$ cat config.mk
export PLATFORM = asap7
export DESIGN_NAME = mbm_mac_accumulator
export DESIGN_NICKNAME = d
export VERILOG_FILES = /design/src/rtl/mbm_mac_accumulator.sv
export SDC_FILE = /design/constraint.sdc
export NUM_CORES = 1
export LEC_CHECK = 0
export ABC_AREA = 1
export BUFFER_PORTS_ARGS = -buffer_cell BUFx2_ASAP7_75t_R
export CORE_ASPECT_RATIO = 1.5
export CORE_MARGIN = 0.75
export CORE_UTILIZATION = 25
export CORNER = TC
export DETAILED_ROUTE_END_ITERATION = 8
export PLACE_DENSITY_LB_ADDON = 0.3
export SYNTH_ARGS = -nofsm -noshare
export SYNTH_HDL_FRONTEND = slang
export SYNTH_SLANG_ARGS = --single-unit
$ cat constraint.sdc
# times in ps, capacitances in fF
create_clock -name clk -period 570 [get_ports clk]
set_input_delay 0 -clock clk [delete_from_list [all_inputs] [get_ports clk]]
set_output_delay 0 -clock clk [all_outputs]
set_load 3 [all_outputs]
$ cat src/rtl/mbm_mac_accumulator.sv
// Frame multiply-accumulate stage behind a Mitchell log-domain approximate multiplier.
// Define MBM_MAC_SATURATE_EN to clamp the frame sum on overflow instead of wrapping.

module Mul_top #(
  parameter int N = 8,
  parameter int L = 3
) (
  input  logic           clk,
  input  logic           rst,
  input  logic           en_i,
  input  logic [N-1:0]   b1_i,
  input  logic [N-1:0]   b2_i,
  output logic [2*N-1:0] p_o
);
  logic [L-1:0]   k1, k2;
  logic [N-2:0]   f1, f2;
  logic [L+N-1:0] logSum;
  logic [L:0]     charac;
  logic [3*N-1:0] mant;
  logic [2*N-1:0] prod;
  logic [2*N-1:0] p_q;

  // Leading-one position is the integer part of log2; the bits below it, left-aligned, are the fraction.
  always_comb begin
    k1 = '0;
    k2 = '0;
    for (int i = 0; i < N; i++) begin
      if (b1_i[i]) k1 = L'(i);
      if (b2_i[i]) k2 = L'(i);
    end
    f1     = (N-1)'(b1_i << (L'(N-1) - k1));
    f2     = (N-1)'(b2_i << (L'(N-1) - k2));
    logSum = {1'b0, k1, f1} + {1'b0, k2, f2};
    charac = logSum[L+N-1:N-1];
    mant   = {{(2*N){1'b0}}, 1'b1, logSum[N-2:0]};
    prod   = (2*N)'((mant << charac) >> (N-1));
  end

  always_ff @(posedge clk or posedge rst) begin
    if (rst)       p_q <= '0;
    else if (en_i) p_q <= prod;
  end

  assign p_o = p_q;
endmodule

module mbm_mac_accumulator #(
  parameter int N     = 8,
  parameter int L     = 3,
  parameter int ACC_W = 24,
  parameter int CNT_W = 8
) (
  input  logic             clk,
  input  logic             rst,
  input  logic             in_valid,
  output logic             in_ready,
  input  logic [N-1:0]     in_b1,
  input  logic [N-1:0]     in_b2,
  input  logic             in_last,
  output logic             out_valid,
  input  logic             out_ready,
  output logic [ACC_W-1:0] out_acc,
  output logic [CNT_W-1:0] out_count,
  output logic             out_ovf
);
  logic             en, accept, s1Zero;
  logic             s1Valid_q, s1Last_q, mValid_q, mLast_q, mZero_q, s2Valid_q, s2Last_q;
  logic [N-1:0]     s1B1_q, s1B2_q;
  logic [2*N-1:0]   mulProd, s2Prod_q;
  logic [ACC_W:0]   sumWide;
  logic             carry;
  logic [ACC_W-1:0] sumFinal;
  logic [CNT_W-1:0] cntNext;
  logic [ACC_W-1:0] acc_q, acc_d, outAcc_q, outAcc_d;
  logic [CNT_W-1:0] cnt_q, cnt_d, outCount_q, outCount_d;
  logic             ovf_q, ovf_d, outOvf_q, outOvf_d, outValid_q, outValid_d;

  assign en       = !(outValid_q && !out_ready);
  assign accept   = in_valid && en;
  assign in_ready = en;
  assign s1Zero   = (s1B1_q == '0) || (s1B2_q == '0);

  Mul_top #(.N(N), .L(L)) u_mul (
    .clk  (clk),
    .rst  (rst),
    .en_i (en),
    .b1_i (s1B1_q),
    .b2_i (s1B2_q),
    .p_o  (mulProd)
  );

  // Zero flag travels beside the multiplier register: leading-one detection of 0 gives a bogus product.
  always_ff @(posedge clk or posedge rst) begin
    if (rst) begin
      s1Valid_q <= 1'b0;
      s1Last_q  <= 1'b0;
      s1B1_q    <= '0;
      s1B2_q    <= '0;
      mValid_q  <= 1'b0;
      mLast_q   <= 1'b0;
      mZero_q   <= 1'b0;
      s2Valid_q <= 1'b0;
      s2Last_q  <= 1'b0;
      s2Prod_q  <= '0;
    end else if (en) begin
      s1Valid_q <= accept;
      s1Last_q  <= in_last;
      s1B1_q    <= in_b1;
      s1B2_q    <= in_b2;
      mValid_q  <= s1Valid_q;
      mLast_q   <= s1Last_q;
      mZero_q   <= s1Zero;
      s2Valid_q <= mValid_q;
      s2Last_q  <= mLast_q;
      s2Prod_q  <= mZero_q ? '0 : mulProd;
    end
  end

  always_comb begin
    sumWide = {1'b0, acc_q} + {{(ACC_W+1-2*N){1'b0}}, s2Prod_q};
    carry   = sumWide[ACC_W];
`ifdef MBM_MAC_SATURATE_EN
    sumFinal = carry ? {ACC_W{1'b1}} : sumWide[ACC_W-1:0];
`else
    sumFinal = sumWide[ACC_W-1:0];
`endif
    cntNext = (&cnt_q) ? cnt_q : cnt_q + CNT_W'(1);
  end

  // A last beat hands its total to the output and restarts the accumulator in the same cycle.
  always_comb begin
    acc_d      = acc_q;
    cnt_d      = cnt_q;
    ovf_d      = ovf_q;
    outValid_d = outValid_q;
    outAcc_d   = outAcc_q;
    outCount_d = outCount_q;
    outOvf_d   = outOvf_q;
    if (en) begin
      if (outValid_q) outValid_d = 1'b0;
      if (s2Valid_q) begin
        if (s2Last_q) begin
          outAcc_d   = sumFinal;
          outCount_d = cntNext;
          outOvf_d   = ovf_q | carry;
          outValid_d = 1'b1;
          acc_d      = '0;
          cnt_d      = '0;
          ovf_d      = 1'b0;
        end else begin
          acc_d = sumFinal;
          cnt_d = cntNext;
          ovf_d = ovf_q | carry;
        end
      end
    end
  end

  always_ff @(posedge clk or posedge rst) begin
    if (rst) begin
      acc_q      <= '0;
      cnt_q      <= '0;
      ovf_q      <= 1'b0;
      outValid_q <= 1'b0;
      outAcc_q   <= '0;
      outCount_q <= '0;
      outOvf_q   <= 1'b0;
    end else begin
      acc_q      <= acc_d;
      cnt_q      <= cnt_d;
      ovf_q      <= ovf_d;
      outValid_q <= outValid_d;
      outAcc_q   <= outAcc_d;
      outCount_q <= outCount_d;
      outOvf_q   <= outOvf_d;
    end
  end

  assign out_valid = outValid_q;
  assign out_acc   = outAcc_q;
  assign out_count = outCount_q;
  assign out_ovf   = outOvf_q;
endmodule
## After elaboration in Yosys (flattened, before gate mapping)

Index checks and enable logic that the tools add are counted.

| cells by class | value |
|---|---|
| $add $sub $neg | 5 |
| shift-type cells | 3 |
| mux-type cells | 21 |
| bitwise logic cells | 2 |
| reductions and logical operators | 10 |

Operators with widths:

| operator | count |
|---|---|
| 3-bit 2-to-1 mux | 10 |
| 24-bit by 16-bit adder with 25-bit output | 1 |
| 24-bit 2-to-1 mux | 1 |
| 8-bit by 4-bit left shift with 23-bit output | 1 |
| 8-bit zero test | 2 |
| 16-bit 2-to-1 mux | 1 |
| 8-bit 2-to-1 mux | 2 |
| 8-bit by 3-bit left shift with 7-bit output | 2 |
| 10-bit by 10-bit adder with 11-bit output | 1 |
| 8-bit by 1-bit adder with 8-bit output, second input constant | 1 |
| 8-bit AND reduction | 1 |
| 3-bit subtractor, first input constant | 2 |
| 1-bit 2-to-1 mux | 5 |
| 2-bit 2-to-1 mux | 2 |
| 3-bit AND reduction | 1 |
| 1-bit logical AND | 2 |
| 1-bit zero test | 2 |
| 2-bit AND reduction | 1 |
| 1-bit logical OR | 1 |
| 1-bit inverter | 1 |
| 1-bit OR | 1 |

| storage, ports and cells | value |
|---|---|
| bits in registers | 122 |
| input bits | 21 |

## Longest topological paths before layout

Gate-level depths: netlist (run 1).

| logic depth | value |
|---|---|
| depth in word-level cells | 11 |
| depth in mapped cells | 20 |

## Cells and area by module

Synthesis (run 1) repeated with hierarchy kept, for this count alone.

| unflattened totals | value |
|---|---|
| cells, all modules | 1087 |
| area, all modules | 140.026 um^2 |

Modules (own cells, without submodules):

| module | instances | cells an instance | area each (um^2) |
|---|---|---|---|
| mbm_mac_accumulator | 1 | 684 | 94.522 |
| Mul_top | 1 | 403 | 45.504 |

## Worst setup path before layout (run 1)

No wires, ideal clock.

| timing | value |
|---|---|
| path type | reg2reg |
| start | reg s1B1_q[1] |
| end | reg u_mul.p_q[2] (netlist: u_mul.p_o[2]) |
| arrival | 556.8 ps |
| data required time | 543.4 ps |
| slack | -13.4 ps |
| cell stages (with the launch flop) | 20 |
| path buffers | 0 |
| clock period less this slack | 583.4 ps |
| cells stage by stage | DFFASRHQNx1 INVx1 AOI21x1 OAI21x1 NAND3x1 NOR2x1 AND4x1 FAx1 INVx1 FAx1 INVx1 NAND3x1 AOI21x1 OAI21x1 NAND2x2 NAND2x2 NAND2x2 NOR2x2 AOI21x1 OAI21x1 |

| between the ends | value |
|---|---|
| cells in the longest elaborated chain, start to end | 11 |

RTL lines:

| element | line | RTL |
|---|---|---|
| from (decl) | 68 | `logic [N-1:0] s1B1_q, s1B2_q;` |
| from (signal assigned) | 108 | `s1B1_q <= in_b1;` |
| 1-bit 2-to-1 mux | 28 | `if (b1_i[i]) k1 = L'(i);` |
| 3-bit 2-to-1 mux (6 in a row) | 28 |  |
| 3-bit subtractor | 31 | `f1 = (N-1)'(b1_i << (L'(N-1) - k1));` |
| 8-bit by 3-bit left shift with 7-bit output | 31 |  |
| 10-bit by 10-bit adder with 11-bit output * | 33 | `logSum = {1'b0, k1, f1} + {1'b0, k2, f2};` |
| 8-bit by 4-bit left shift with 23-bit output * | 36 | `prod = (2*N)'((mant << charac) >> (N-1));` |
| to (signal assigned) | 41 | `else if (en_i) p_q <= prod;` |
| to (decl) | 21 | `logic [2*N-1:0] p_q;` |

Every way passes the cells marked *; elsewhere a longest branch is shown, timed or not.
A chain may end at the register's enable or synchronous reset.

## Final worst setup path (run 1)

| timing | value |
|---|---|
| start | reg s1B2_q[7] |
| end | reg u_mul.p_q[10] (netlist: u_mul.p_o[10]) |

| between the ends | value |
|---|---|
| cells in the longest elaborated chain, start to end | 5 |

RTL lines:

| element | line | RTL |
|---|---|---|
| from (decl) | 68 |  |
| from (signal assigned) | 109 | `s1B2_q <= in_b2;` |
| 3-bit 2-to-1 mux | 29 | `if (b2_i[i]) k2 = L'(i);` |
| 3-bit subtractor | 32 | `f2 = (N-1)'(b2_i << (L'(N-1) - k2));` |
| 8-bit by 3-bit left shift with 7-bit output | 32 |  |
| 10-bit by 10-bit adder with 11-bit output * | 33 |  |
| 8-bit by 4-bit left shift with 23-bit output * | 36 |  |

Marked as above.

==> results of run 1 <==
## critical path: cells and delay by family, from the launching register on
| family | cells | cell delay, ps |
|---|---|---|
| flip-flops | 1 | 69 |
| adder cells (fa/ha/maj) | 2 | 54 |
| AO/OA/AOI/OAI | 4 | 71 |
| buffers and inverters | 5 | 130 |
| AND/OR/NAND/NOR | 8 | 201 |
## per-stage QoR
stage | util | std cells | hold slack [ps]
6_report | 0.3120 | 1420 | -0.1781
5_1_grt | 0.3120 | 1420 | 1.436
4_1_cts | 0.3073 | 1396 | 2.970
3_5_place_dp | 0.2807 | 1283 | 24.79
3_3_place_gp | 0.2807 | 1283 | 24.49
2_1_floorplan | - | 1029 | 7.898
## cells by family (layout without fill, tap and decap cells)
| family | after synthesis | after routing | synth area share |
|---|---|---|---|
| flops | 122 | 122 | 0.3712 |
| other cells | 1 | 122 | 0.0003510 |
| buf+inv | 165 | 354 | 0.07536 |
| xor+xnor | 48 | 48 | 0.06190 |
| simple gates | 265 | 265 | 0.2091 |
| fa+ha+maj | 10 | 10 | 0.01474 |
| compound gates | 297 | 297 | 0.2674 |
## registers in the layout, summed over array words and instances (netlist names), 8 cells and up
| signal | flops |
|---|---|
| cnt_q | 8 |
| s1B1_q | 8 |
| s2Prod_q | 16 |
| out_acc | 24 |
| acc_q | 24 |
| out_count | 8 |
| s1B2_q | 8 |
| u_mul.p_o | 16 |
## routing by layer
| metal | vias to the layer above | share of wire | GRT usage |
|---|---|---|---|
| M1 | 3435 | - | - |
| M2 | 4721 | 0.35 | 0.1092 |
| M3 | 197 | 0.60 | 0.1381 |
| M4 | 39 | 0.041 | 0.01434 |
| M5 | 0 | 0.015 | 0.01224 |
| M6 | 0 | 0 | 0 |
| M7 | - | 0 | 0 |
## Yosys cell counts (13+ instances only)
library cell and number:
INVx1 119, NAND2x1 48, NAND2x2 13, BUFx2 20, DFFASRHQNx1 122, XOR2x2 36, AND2x2 41, OR3x1 19
AND3x1 13, OAI21x1 95, AO21x1 74, AOI21x1 80, NOR2x1 94, AO22x1 21
## timing repair
item | CTS | global route
hold endpoints to repair | 59 | 0
setup endpoints to repair | 0 | 13
resized for setup | 0 | 1
hold buffers | 81 | 0
setup buffers | 0 | 24
## power by group through the flow
stage | Clock [mW] | Combinational (mW) | Sequential [mW]
after floorplan | 0 | 1.15 | 0.414
after global placement | 0 | 1.28 | 0.418
after detailed placement | 0 | 1.29 | 0.419
after CTS | 0.376 | 1.31 | 0.415
after global routing | 0.384 | 1.43 | 0.420
final | 0.370 | 1.35 | 0.414
## area by class of cell
type,instances,share of cell area
clock inverters,13,0.01008
multi-input cells,620,0.4460
tie cells,122,0.03447
clock buffers,19,0.03691
repair buffers,188,0.09530
inverters,134,0.04049
well taps,202,0.03805
flip-flops and latches,122,0.2987
## worst max path at each step
stage,start,end
2_1_floorplan,s1B1_q[2],u_mul.p_o[2]
3_3_place_gp,s1B1_q[7],u_mul.p_o[0]
3_5_place_dp,s1B1_q[7],u_mul.p_o[0]
4_1_cts,s1B1_q[7],u_mul.p_o[10]
5_1_grt,s1B2_q[7],u_mul.p_o[10]
6_report,s1B2_q[7],u_mul.p_o[10]
==> metrics.md, run 1 <==
| Metric | Value |
|---|---|
| I/O Buffers | 55 |
| Mean Syn Cell Area | between 0.1 and 0.15 sq um |
| Routed M4 length | between 100 and 150 um |
| Wirelength per Cell | 1.782 um |
| First-pass GRT wire length | 4131 um |
| Async set-reset flop share out of synthesis | 1.000 |
| Gate count of the mapped netlist | between 900 and 1000 |
| Via count | approximately 8400 |
| Maximum Capacitance Violations | 0 |
| Worst setup EP type | flip-flop |
| Primary FF master, synth | DFFASRHQNx1 |
| Die H | roughly 29 um |
| Setup WS pre-CTS | 13.09 ps |
| Worst EP arrival | about 610 ps |
| CTS buffer count | 17 |
| Worst-Margin Slew | between 150 and 200 ps |
| M2 WL | 881 um |
| Row cnt | about 100 |
| Top-area cell type share of the netlist area | 0.3712 |
| Area occupied by multi-input gates | 69.05 sq um |
| Root Driver | BUFx8 |
| NumNets Final | about 1200 |
| Failing checks | negative hold slack |
| Min-Delay Path Class | input port to async pin |
| Fraction of layout cells with a size suffix above 1 | 0.2964 |
| CP required | approximately 630 ps |
| Most common cell after layout, fill and taps aside | BUFx2 |
| Core area | around 500 sq um |
| Final Cycle Share | 0.9686 |
| Worst VDD drop | between 0.004 and 0.005 V |
| Post-Syn Area | 124.6 sq um |
| Seq/Total Area, Yosys | 0.3712 |
| Area Overhead vs Synth | 24.26% |
| Setup violators final | 0 |
| Comb pwr share | 0.633 |
| Reg2reg end | u_mul.p_o[10] |
| Main area contributors after synthesis | DFFASRHQNx1 (37%), OAI21x1 (8.9%), AOI21x1 (7.5%), NOR2x1 (6.6%), AO21x1 (5.2%) |
| Sw frac | 0.4826 |
| Fin. Hold Viols | 1 |
| Fin Hold WS | -0.1781 ps |
| Starting density of the core | 0.2511 |
| Crit-path cells | INVx1, NOR2x1, BUFx6f, NOR2x2, AND4x1, FAx1, INVx1, FAx1, BUFx3, OAI21x1, AOI21x1, NAND2x2, NAND2x2, NAND2x2, NAND2x2, NOR2x2, AOI21x1, OAI21x1, BUFx2 |
| Largest net degree at the start of global routing | 87 |
| Classification of the worst setup path | flip-flop to flip-flop |
| Total Power | between 2 and 2.5 mW |
| Total negative setup slack | 0 ps |
| Total Wirelength | roughly 2500 um |
| Clock Skews | between 7 and 8 ps |
| Max Transition Viols Final | 0 |
| Clk pwr share | 0.173 |
| Die Span X | between 15 and 20 um |
| Crit-path max cell delay | 69 ps |
| Type of origin of the critical path | flip-flop |
| # fillers | between 2000 and 2500 |
| R2R depth | 19 |
| Worst reg2reg path startpoint | s1B2_q[7] |
| Internal power | 1.106 mW |
| CTS tree | built |
| CTS max path bufs | 2 |
| Sequential Power Share | 0.193 |
| Diodes inserted | 0 |
| DRC violations left | 0 |
| DR pass1 iterations | 3 |
| Reg area | ~46 sq um |
| Most frequent cells in the layout | BUFx2 (136), DFFASRHQNx1 (122), TIEHIx1 (122), INVx1 (116), OAI21x1 (95) |
| HPWL Detailed | 1946 um |
| H-tree levels | 4 |
| Crit-path max FO | 8 |
| CTS sink cnt | 122 |
| Skew-Pair Late Insertion Delay | 81 ps |
| WL M3 | 1507 um |
| Yosys warnings | 1 |
| Die area | 569.0 sq um |
| Synth Register Bits | 122 |
| Worst setup margin | roughly 18 ps |
| Vias in the first global route | ~8200 |
| Initial DRC Count | approximately 150 |
| Post-synth top area cell | DFFASRHQNx1 |
| Fin area | between 150 and 200 sq um |
| FF-to-FF setup slack | roughly 18 ps |
| Status | complete, but fails checks |
| Crit path time final | approximately 550 ps |
| All-layer global routing usage | 0.05720 |
| CP most frequent cell | NAND2x2 |
| # IOs | 56 |
| Clk slew on worst S/H paths | roughly 13 ps |
| DRT antenna net count | 0 |
| Vias per inst | slightly below 6 |
| Rel. slew slack | 0.4008 |
| Power density cells | roughly 14000 nW/um^2 |
| GRT overflow | 0 |
| Library cells used by synthesis | 42 |
| Sw power | roughly 1.0 mW |
| Lkg Pwr | roughly 110 nW |
| Max Fclk | approximately 1800 MHz |
| Placement Cell Area | roughly 140 sq um |
| Slowest-stage cell, CP | DFFASRHQNx1 |
| Routability cong. | ~0.57 |
No activity file was read; power rests on OpenSTA's default activity.
==> run 2: changes to the inputs <==
--- a/config.mk
+++ b/config.mk
@@ -13,6 +13,7 @@
 export CORNER = TC
 export DETAILED_ROUTE_END_ITERATION = 8
 export PLACE_DENSITY_LB_ADDON = 0.3
+export RECOVER_POWER = 100
 export SYNTH_ARGS = -nofsm -noshare
 export SYNTH_HDL_FRONTEND = slang
 export SYNTH_SLANG_ARGS = --single-unit
==> metrics.md, run 2 (same netlist as run 1, synthesis figures left out) <==
| Metric | Value |
|---|---|
| Status | complete, but fails checks |
| Failing checks | max-slew violations |
| Wirelength per Cell | 1.783 um (about the same) |
| Die area | 569.0 sq um (unchanged) |
| I/O Buffers | 55 (unchanged) |
| Vias in the first global route | 8226 (unchanged) |
| Non-Filler Instances | 1420 (unchanged) |
| Reg2reg end | u_mul.p_o[10] |
| Most common cell after layout, fill and taps aside | BUFx2 |
| Slowest-stage cell, CP | DFFASRHQNx1 |
| Hold Startpoint | in_b2[1] |
| CTS buffer count | 17 (unchanged) |
| CTS tree | built |
| Internal power | 1.107 mW (about the same) |
| Initial DRC Count | 153 (+5.5%) |
| DRT antenna net count | 0 (unchanged) |
| Starting density of the core | 0.2511 (unchanged) |
| Total Wirelength | 2532 um (about the same) |
| Final Cycle Share | 0.9698 (+0.001183) |
| Sw power | 1.032 mW (about the same) |
| Crit path max-delay family | simple AND/OR/NAND/NOR gates |
| Clock Skews | 8.256 ps (+0.5523 ps) |
| Sequential Power Share | 0.193 (about the same) |
| Dpl cells | 1283 (unchanged) |
| Worst EP arrival | 612 ps (about the same) |
| Max Transition Viols Final | 87 (+87) |
| Die H | 28.84 um (unchanged) |
| FF-to-FF setup slack | 17 ps (about the same) |
| CTS sink cnt | 122 (unchanged) |
| Worst Path Buf+Inv | 5 (unchanged) |
| Comb pwr share | 0.633 (about the same) |
| Min-Delay Path Class | input port to flip-flop |
| Worst reg2reg path startpoint | s1B2_q[7] |
| Die Span X | 19.73 um (unchanged) |
| Crit-path max cell delay | 69 ps (about the same) |
| CTS max path bufs | 2 (unchanged) |
| Worst setup EP type | flip-flop |
| Rel. slew slack | -0.2520 (-0.6529) |
| Vias per inst | 5.924 (+0.24%) |
| R2R depth | 19 (unchanged) |
| NumNets Final | 1233 (unchanged) |
| First-pass GRT wire length | 4131 um (unchanged) |
| Routability cong. | 0.5702 (unchanged) |
| Via count | 8412 (+0.24%) |
| H-tree levels | 4 (unchanged) |
| Area Overhead vs Synth | 24.12% |
| Hold Path End | s1B2_q[1] |
| GRT overflow | 0 (unchanged) |
| HPWL Detailed | 1946 um (unchanged) |
| Most frequent cells in the layout | BUFx2 (141), DFFASRHQNx1 (122), TIEHIx1 (122), INVx1 (118), OAI21x1 (95) |
| Largest net degree at the start of global routing | 87 (unchanged) |
| DR pass1 iterations | 3 (unchanged) |
| Sw frac | 0.4825 (about the same) |
| Crit-path cells | INVx1, NOR2x1, BUFx6f, NOR2x2, AND4x1, FAx1, INVx1, FAx1, BUFx3, OAI21x1, AOI21x1, NAND2x2, NAND2x2, NAND2x2, NAND2x2, NOR2x2, AOI21x1, OAI21x1, BUFx2 |
| Classification of the worst setup path | flip-flop to flip-flop |
| Crit path time final | 552.8 ps (+0.6744 ps) |
| CP most frequent cell | NAND2x2 |
| Maximum Capacitance Violations | 0 (unchanged) |
| Max Fclk | 1809 MHz (-0.12%) |
| Clk pwr share | 0.173 (about the same) |
| Skew-Pair Late Insertion Delay | 83 ps (+2 ps) |
| DRC violations left | 0 (unchanged) |
| Power density cells | 13830 nW/um^2 (+0.14%) |
| All-layer global routing usage | 0.05720 (unchanged) |
| Worst-Margin Slew | 400.7 ps (+208.9 ps) |
| Fraction of layout cells with a size suffix above 1 | 0.2947 (-0.001642) |
| Clk slew on worst S/H paths | 14 ps (about the same) |
| Lkg Pwr | 107.9 nW (-0.38%) |
| Crit-path max FO | 8 (unchanged) |
| Type of origin of the critical path | flip-flop |
| Worst VDD drop | 0.004742 V (about the same) |
| Diodes inserted | 0 (unchanged) |
| Hold Crit Depth | 6 |
| Core area | 496.3 sq um (unchanged) |
| # IOs | 56 (unchanged) |
| Root Driver | BUFx8 |
| Row cnt | 101 (unchanged) |
| Setup violators final | 0 (unchanged) |
| CP required | 629 ps (about the same) |
| Total Power | 2.139 mW (about the same) |
| Fin. Hold Viols | 0 (-1) |
==> run 2: cell types whose count changed in the layout (fill, tap and decap cells not counted) <==
cell	change
INVx3	-1
INVx1	+2
BUFx6f	-1
BUFx3	-4
BUFx2	+5
INVx2	-1
==> run 2: through the flow <==
stage	setup slack (ps)	area, sq um	hold WS, ps	setup TNS [ps]	util
6_report	17.21	154.7	4.601	0	0.3116
5_1_grt	-0.9860	154.7	1.436	-0.9860	0.3116
4_1_cts	3.864	152.5	2.970	0	0.3073
3_5_place_dp	13.09	139.3	24.79	0	0.2807
3_3_place_gp	17.46	139.3	24.49	0	0.2807
2_1_floorplan	-6.489	129.9	7.898	-19.35	-
==> run 2: cell type report <==
class / count / area (sq um)
clock buffer: 19 / 5.715
tie: 122 / 5.336
inverter: 134 / 6.226
sequential: 122 / 46.25
clock inverter: 13 / 1.560
timing repair buffer: 188 / 14.62
multi-input combinational: 620 / 69.05
fill: 2350 / 341.6
tap: 202 / 5.890
==> run 2: worst max path at each step <==
stage,end,from,cells past startpoint,slack (ps)
5_1_grt,u_mul.p_o[10],s1B2_q[7],19,-1
3_5_place_dp,u_mul.p_o[0],s1B1_q[7],18,13
6_report,u_mul.p_o[10],s1B2_q[7],19,17
2_1_floorplan,u_mul.p_o[2],s1B1_q[2],18,-6
3_3_place_gp,u_mul.p_o[0],s1B1_q[7],18,17
4_1_cts,u_mul.p_o[10],s1B1_q[7],19,4
==> run 2: metal layers <==
layer	routed length, um	GRT usage	vias to the layer above
M3	1509	0.1381	212
M7	0	0	-
M6	0	0	0
M2	878	0.1092	4727
M1	-	-	3434
M5	37	0.01224	0
M4	106	0.01434	39
==> run 2: tightest hold or removal path, cell delays in order <==
cell and delay [ps]:
BUFx2 15, BUFx2 17, BUFx2 17, BUFx2 17, AO21x1 19, BUFx2 17
==> run 2: power by group through the flow <==
| stage | Sequential, mW | Clock (mW) | Combinational, mW |
|---|---|---|---|
| after detailed placement | 0.419 | 0 | 1.29 |
| after global routing | 0.420 | 0.384 | 1.43 |
| final | 0.414 | 0.370 | 1.35 |
| after floorplan | 0.414 | 0 | 1.15 |
| after CTS | 0.415 | 0.376 | 1.31 |
| after global placement | 0.418 | 0 | 1.28 |
==> run 2: repair_timing <==
item                                   in CTS  in global routing
endpoints found under the hold margin      59                  0
hold buffers                               81                  0
setup endpoints to repair                   0                 13
setup buffers                               0                 24
resized for setup                           0                  1
==> run 3: changes to the inputs <==
--- a/config.mk
+++ b/config.mk
@@ -12,8 +12,8 @@
 export CORE_UTILIZATION = 25
 export CORNER = TC
 export DETAILED_ROUTE_END_ITERATION = 8
-export PLACE_DENSITY_LB_ADDON = 0.3
-export RECOVER_POWER = 100
+export PLACE_DENSITY_LB_ADDON = 0.25
+export RECOVER_POWER = 50
 export SYNTH_ARGS = -nofsm -noshare
 export SYNTH_HDL_FRONTEND = slang
 export SYNTH_SLANG_ARGS = --single-unit
==> metrics.md, run 3 (same netlist as run 1, synthesis figures left out) <==
| Metric | Value |
|---|---|
| Status | complete, but fails checks |
| Failing checks | max-slew violations |
| Initial DRC Count | 158 (+3.3%) |
| Min-Delay Path Class | input port to flip-flop |
| Worst setup EP type | flip-flop |
| CTS buffer count | 17 (unchanged) |
| Skew-Pair Late Insertion Delay | 85 ps (+2 ps) |
| Total Wirelength | 2609 um (+3.0%) |
| Lkg Pwr | 107.7 nW (-0.17%) |
| Total negative setup slack | 0 ps (unchanged) |
| H-tree levels | 4 (unchanged) |
| All-layer global routing usage | 0.05836 (+0.001161) |
| GRT overflow | 0 (unchanged) |
| Crit path time final | 545.6 ps (-7.224 ps) |
| Setup WS pre-CTS | 14.82 ps (+1.724 ps) |
| Routed M4 length | 83 um (-22%) |
| FF-to-FF setup slack | 24 ps (+7 ps) |
| Row cnt | 101 (unchanged) |
| DRT antenna net count | 0 (unchanged) |
| Internal power | 1.117 mW (+0.94%) |
| WL M3 | 1587 um (+5.2%) |
| Vias per inst | 5.924 (about the same) |
| Die H | 28.84 um (unchanged) |
| Type of origin of the critical path | flip-flop |
| M2 WL | 898 um (+2.3%) |
| DRC violations left | 0 (unchanged) |
| Routability cong. | 0.5746 (+0.77%) |
| Max Transition Viols Final | 83 (-4.6%) |
| Most frequent cells in the layout | BUFx2 (139), DFFASRHQNx1 (122), TIEHIx1 (122), INVx1 (117), OAI21x1 (95) |
| CP required | 627 ps (-2 ps) |
| Root Driver | BUFx8 |
| Hold Path End | s1B2_q[6] |
| NumNets Final | 1230 (-0.24%) |
| Worst VDD drop | 0.003931 V (-17%) |
| Starting density of the core | 0.2511 (unchanged) |
| HPWL Detailed | 2039 um (+4.8%) |
| Wirelength per Cell | 1.843 um (+3.3%) |
| Fraction of layout cells with a size suffix above 1 | 0.2932 (-0.001500) |
| Rel. slew slack | -0.1152 (+0.1368) |
| Comb pwr share | 0.633 (about the same) |
| Power density cells | 13820 nW/um^2 (-0.10%) |
| Clk slew on worst S/H paths | 13 ps (-2 ps) |
| CTS max path bufs | 2 (unchanged) |
| Sw frac | 0.4757 (-0.006810) |
| # IOs | 56 (unchanged) |
| R2R depth | 17 (-2) |
| Classification of the worst setup path | flip-flop to flip-flop |
| Crit-path max FO | 7 (-1) |
| First-pass GRT wire length | 4182 um (+1.2%) |
| Most common cell after layout, fill and taps aside | BUFx2 |
| Maximum Capacitance Violations | 0 (unchanged) |
| Die area | 569.0 sq um (unchanged) |
| Worst reg2reg path startpoint | s1B2_q[7] |
| Fin. Hold Viols | 0 (unchanged) |
| Max Fclk | 1833 MHz (+1.3%) |
| RSZ-0062 raised after global routing | no |
| Hold Crit Depth | 6 (unchanged) |
| Final Cycle Share | 0.9571 (-0.01267) |
| Via count | 8389 (-0.27%) |
| Area Overhead vs Synth | 23.79% |
| CTS sink cnt | 122 (unchanged) |
| Clock Skews | 11.66 ps (+3.406 ps) |
| Reg2reg end | u_mul.p_o[0] |
| Diodes inserted | 0 (unchanged) |
| Vias in the first global route | 8243 (+0.21%) |
| Worst EP arrival | 603 ps (-10 ps) |
| # fillers | 2318 (-1.4%) |
| Sw power | 1.014 mW (-1.8%) |
| Worst setup margin | 24.43 ps (+7.224 ps) |
| Clk pwr share | 0.173 (about the same) |
| DR pass1 iterations | 3 (unchanged) |
| Placement Cell Area | 140.1 sq um (+0.59%) |
| Hold Startpoint | in_b2[6] |
| Worst-Margin Slew | 356.9 ps (-43.78 ps) |
| I/O Buffers | 55 (unchanged) |
| Die Span X | 19.73 um (unchanged) |
| Core area | 496.3 sq um (unchanged) |
| Setup violators final | 0 (unchanged) |
| CTS tree | built |
| Sequential Power Share | 0.194 (about the same) |
| Largest net degree at the start of global routing | 83 (-4.6%) |
| Fin area | 154.2 sq um (-0.26%) |
run 3: critical path, stage by stage (launching register included):
cell and delay [ps]:
DFFASRHQNx1 68, INVx1 21, NOR2x1 32, BUFx3 33, NOR2x2 17, AND4x1 40, FAx1 28, INVx1 29
FAx1 36, OAI21x1 31, AOI21x1 29, NAND2x2 38, NAND2x2 23, NAND2x2 25, NAND2x2 14, AOI21x1 19
OAI21x1 17, NAND2x2 13
run 3: what timing repair did:
action                                  in CTS  in global routing
endpoints found under the setup margin       0                 13
resized for setup                            0                  2
hold buffers                                79                  0
setup buffers                                0                 13
endpoints found under the hold margin       63                  0
run 3: layer usage:
metal / track usage / part of all wire / up-vias
M1: - / - / 3427
M2: 0.1076 / 0.34 / 4760
M3: 0.1437 / 0.61 / 166
M4: 0.01517 / 0.032 / 36
M5: 0.01245 / 0.015 / 0
M6: 0 / 0 / 0
M7: 0 / 0 / -
run 3: power by group through the flow:
stage                     registers, mW  clock network, mW  logic, mW
after floorplan                   0.414                  0       1.15
after global placement            0.417                  0       1.31
after detailed placement          0.418                  0       1.31
after CTS                         0.414              0.374       1.33
after global routing              0.419              0.383       1.43
final                             0.413              0.368       1.35
run 3: how the worst max path moves through the flow:
stage,start,end,slack (ps),depth (start not counted)
final,s1B2_q[7],u_mul.p_o[0],24,17
after global routing,s1B1_q[7],u_mul.p_o[0],3,18
after global placement,s1B1_q[7],u_mul.p_o[0],19,17
after detailed placement,s1B1_q[7],u_mul.p_o[0],15,17
after CTS,s1B1_q[7],u_mul.p_o[0],12,17
after floorplan,s1B1_q[2],u_mul.p_o[2],-6,18
run 3: per-stage QoR:
step                      hold WS, ps  power, mW  instances  utilization
after floorplan                 7.898      1.564       1029            -
after global placement          24.63      1.723       1293       0.2823
after detailed placement        24.77      1.730       1293       0.2823
after CTS                       2.328      2.118       1403       0.3082
after global routing           0.9340      2.230       1416       0.3108
final                           3.587      2.131       1416       0.3108
run 3: area by class of cell:
class	instances	area (sq um)	share of cell area
well taps	202	5.890	0.03819
clock inverters	4	0.3208	0.002080
repair buffers	185	14.39	0.09330
clock buffers	27	6.765	0.04386
flip-flops and latches	122	46.25	0.2998
tie cells	122	5.336	0.03460
multi-input cells	620	69.05	0.4477
inverters	134	6.240	0.04046
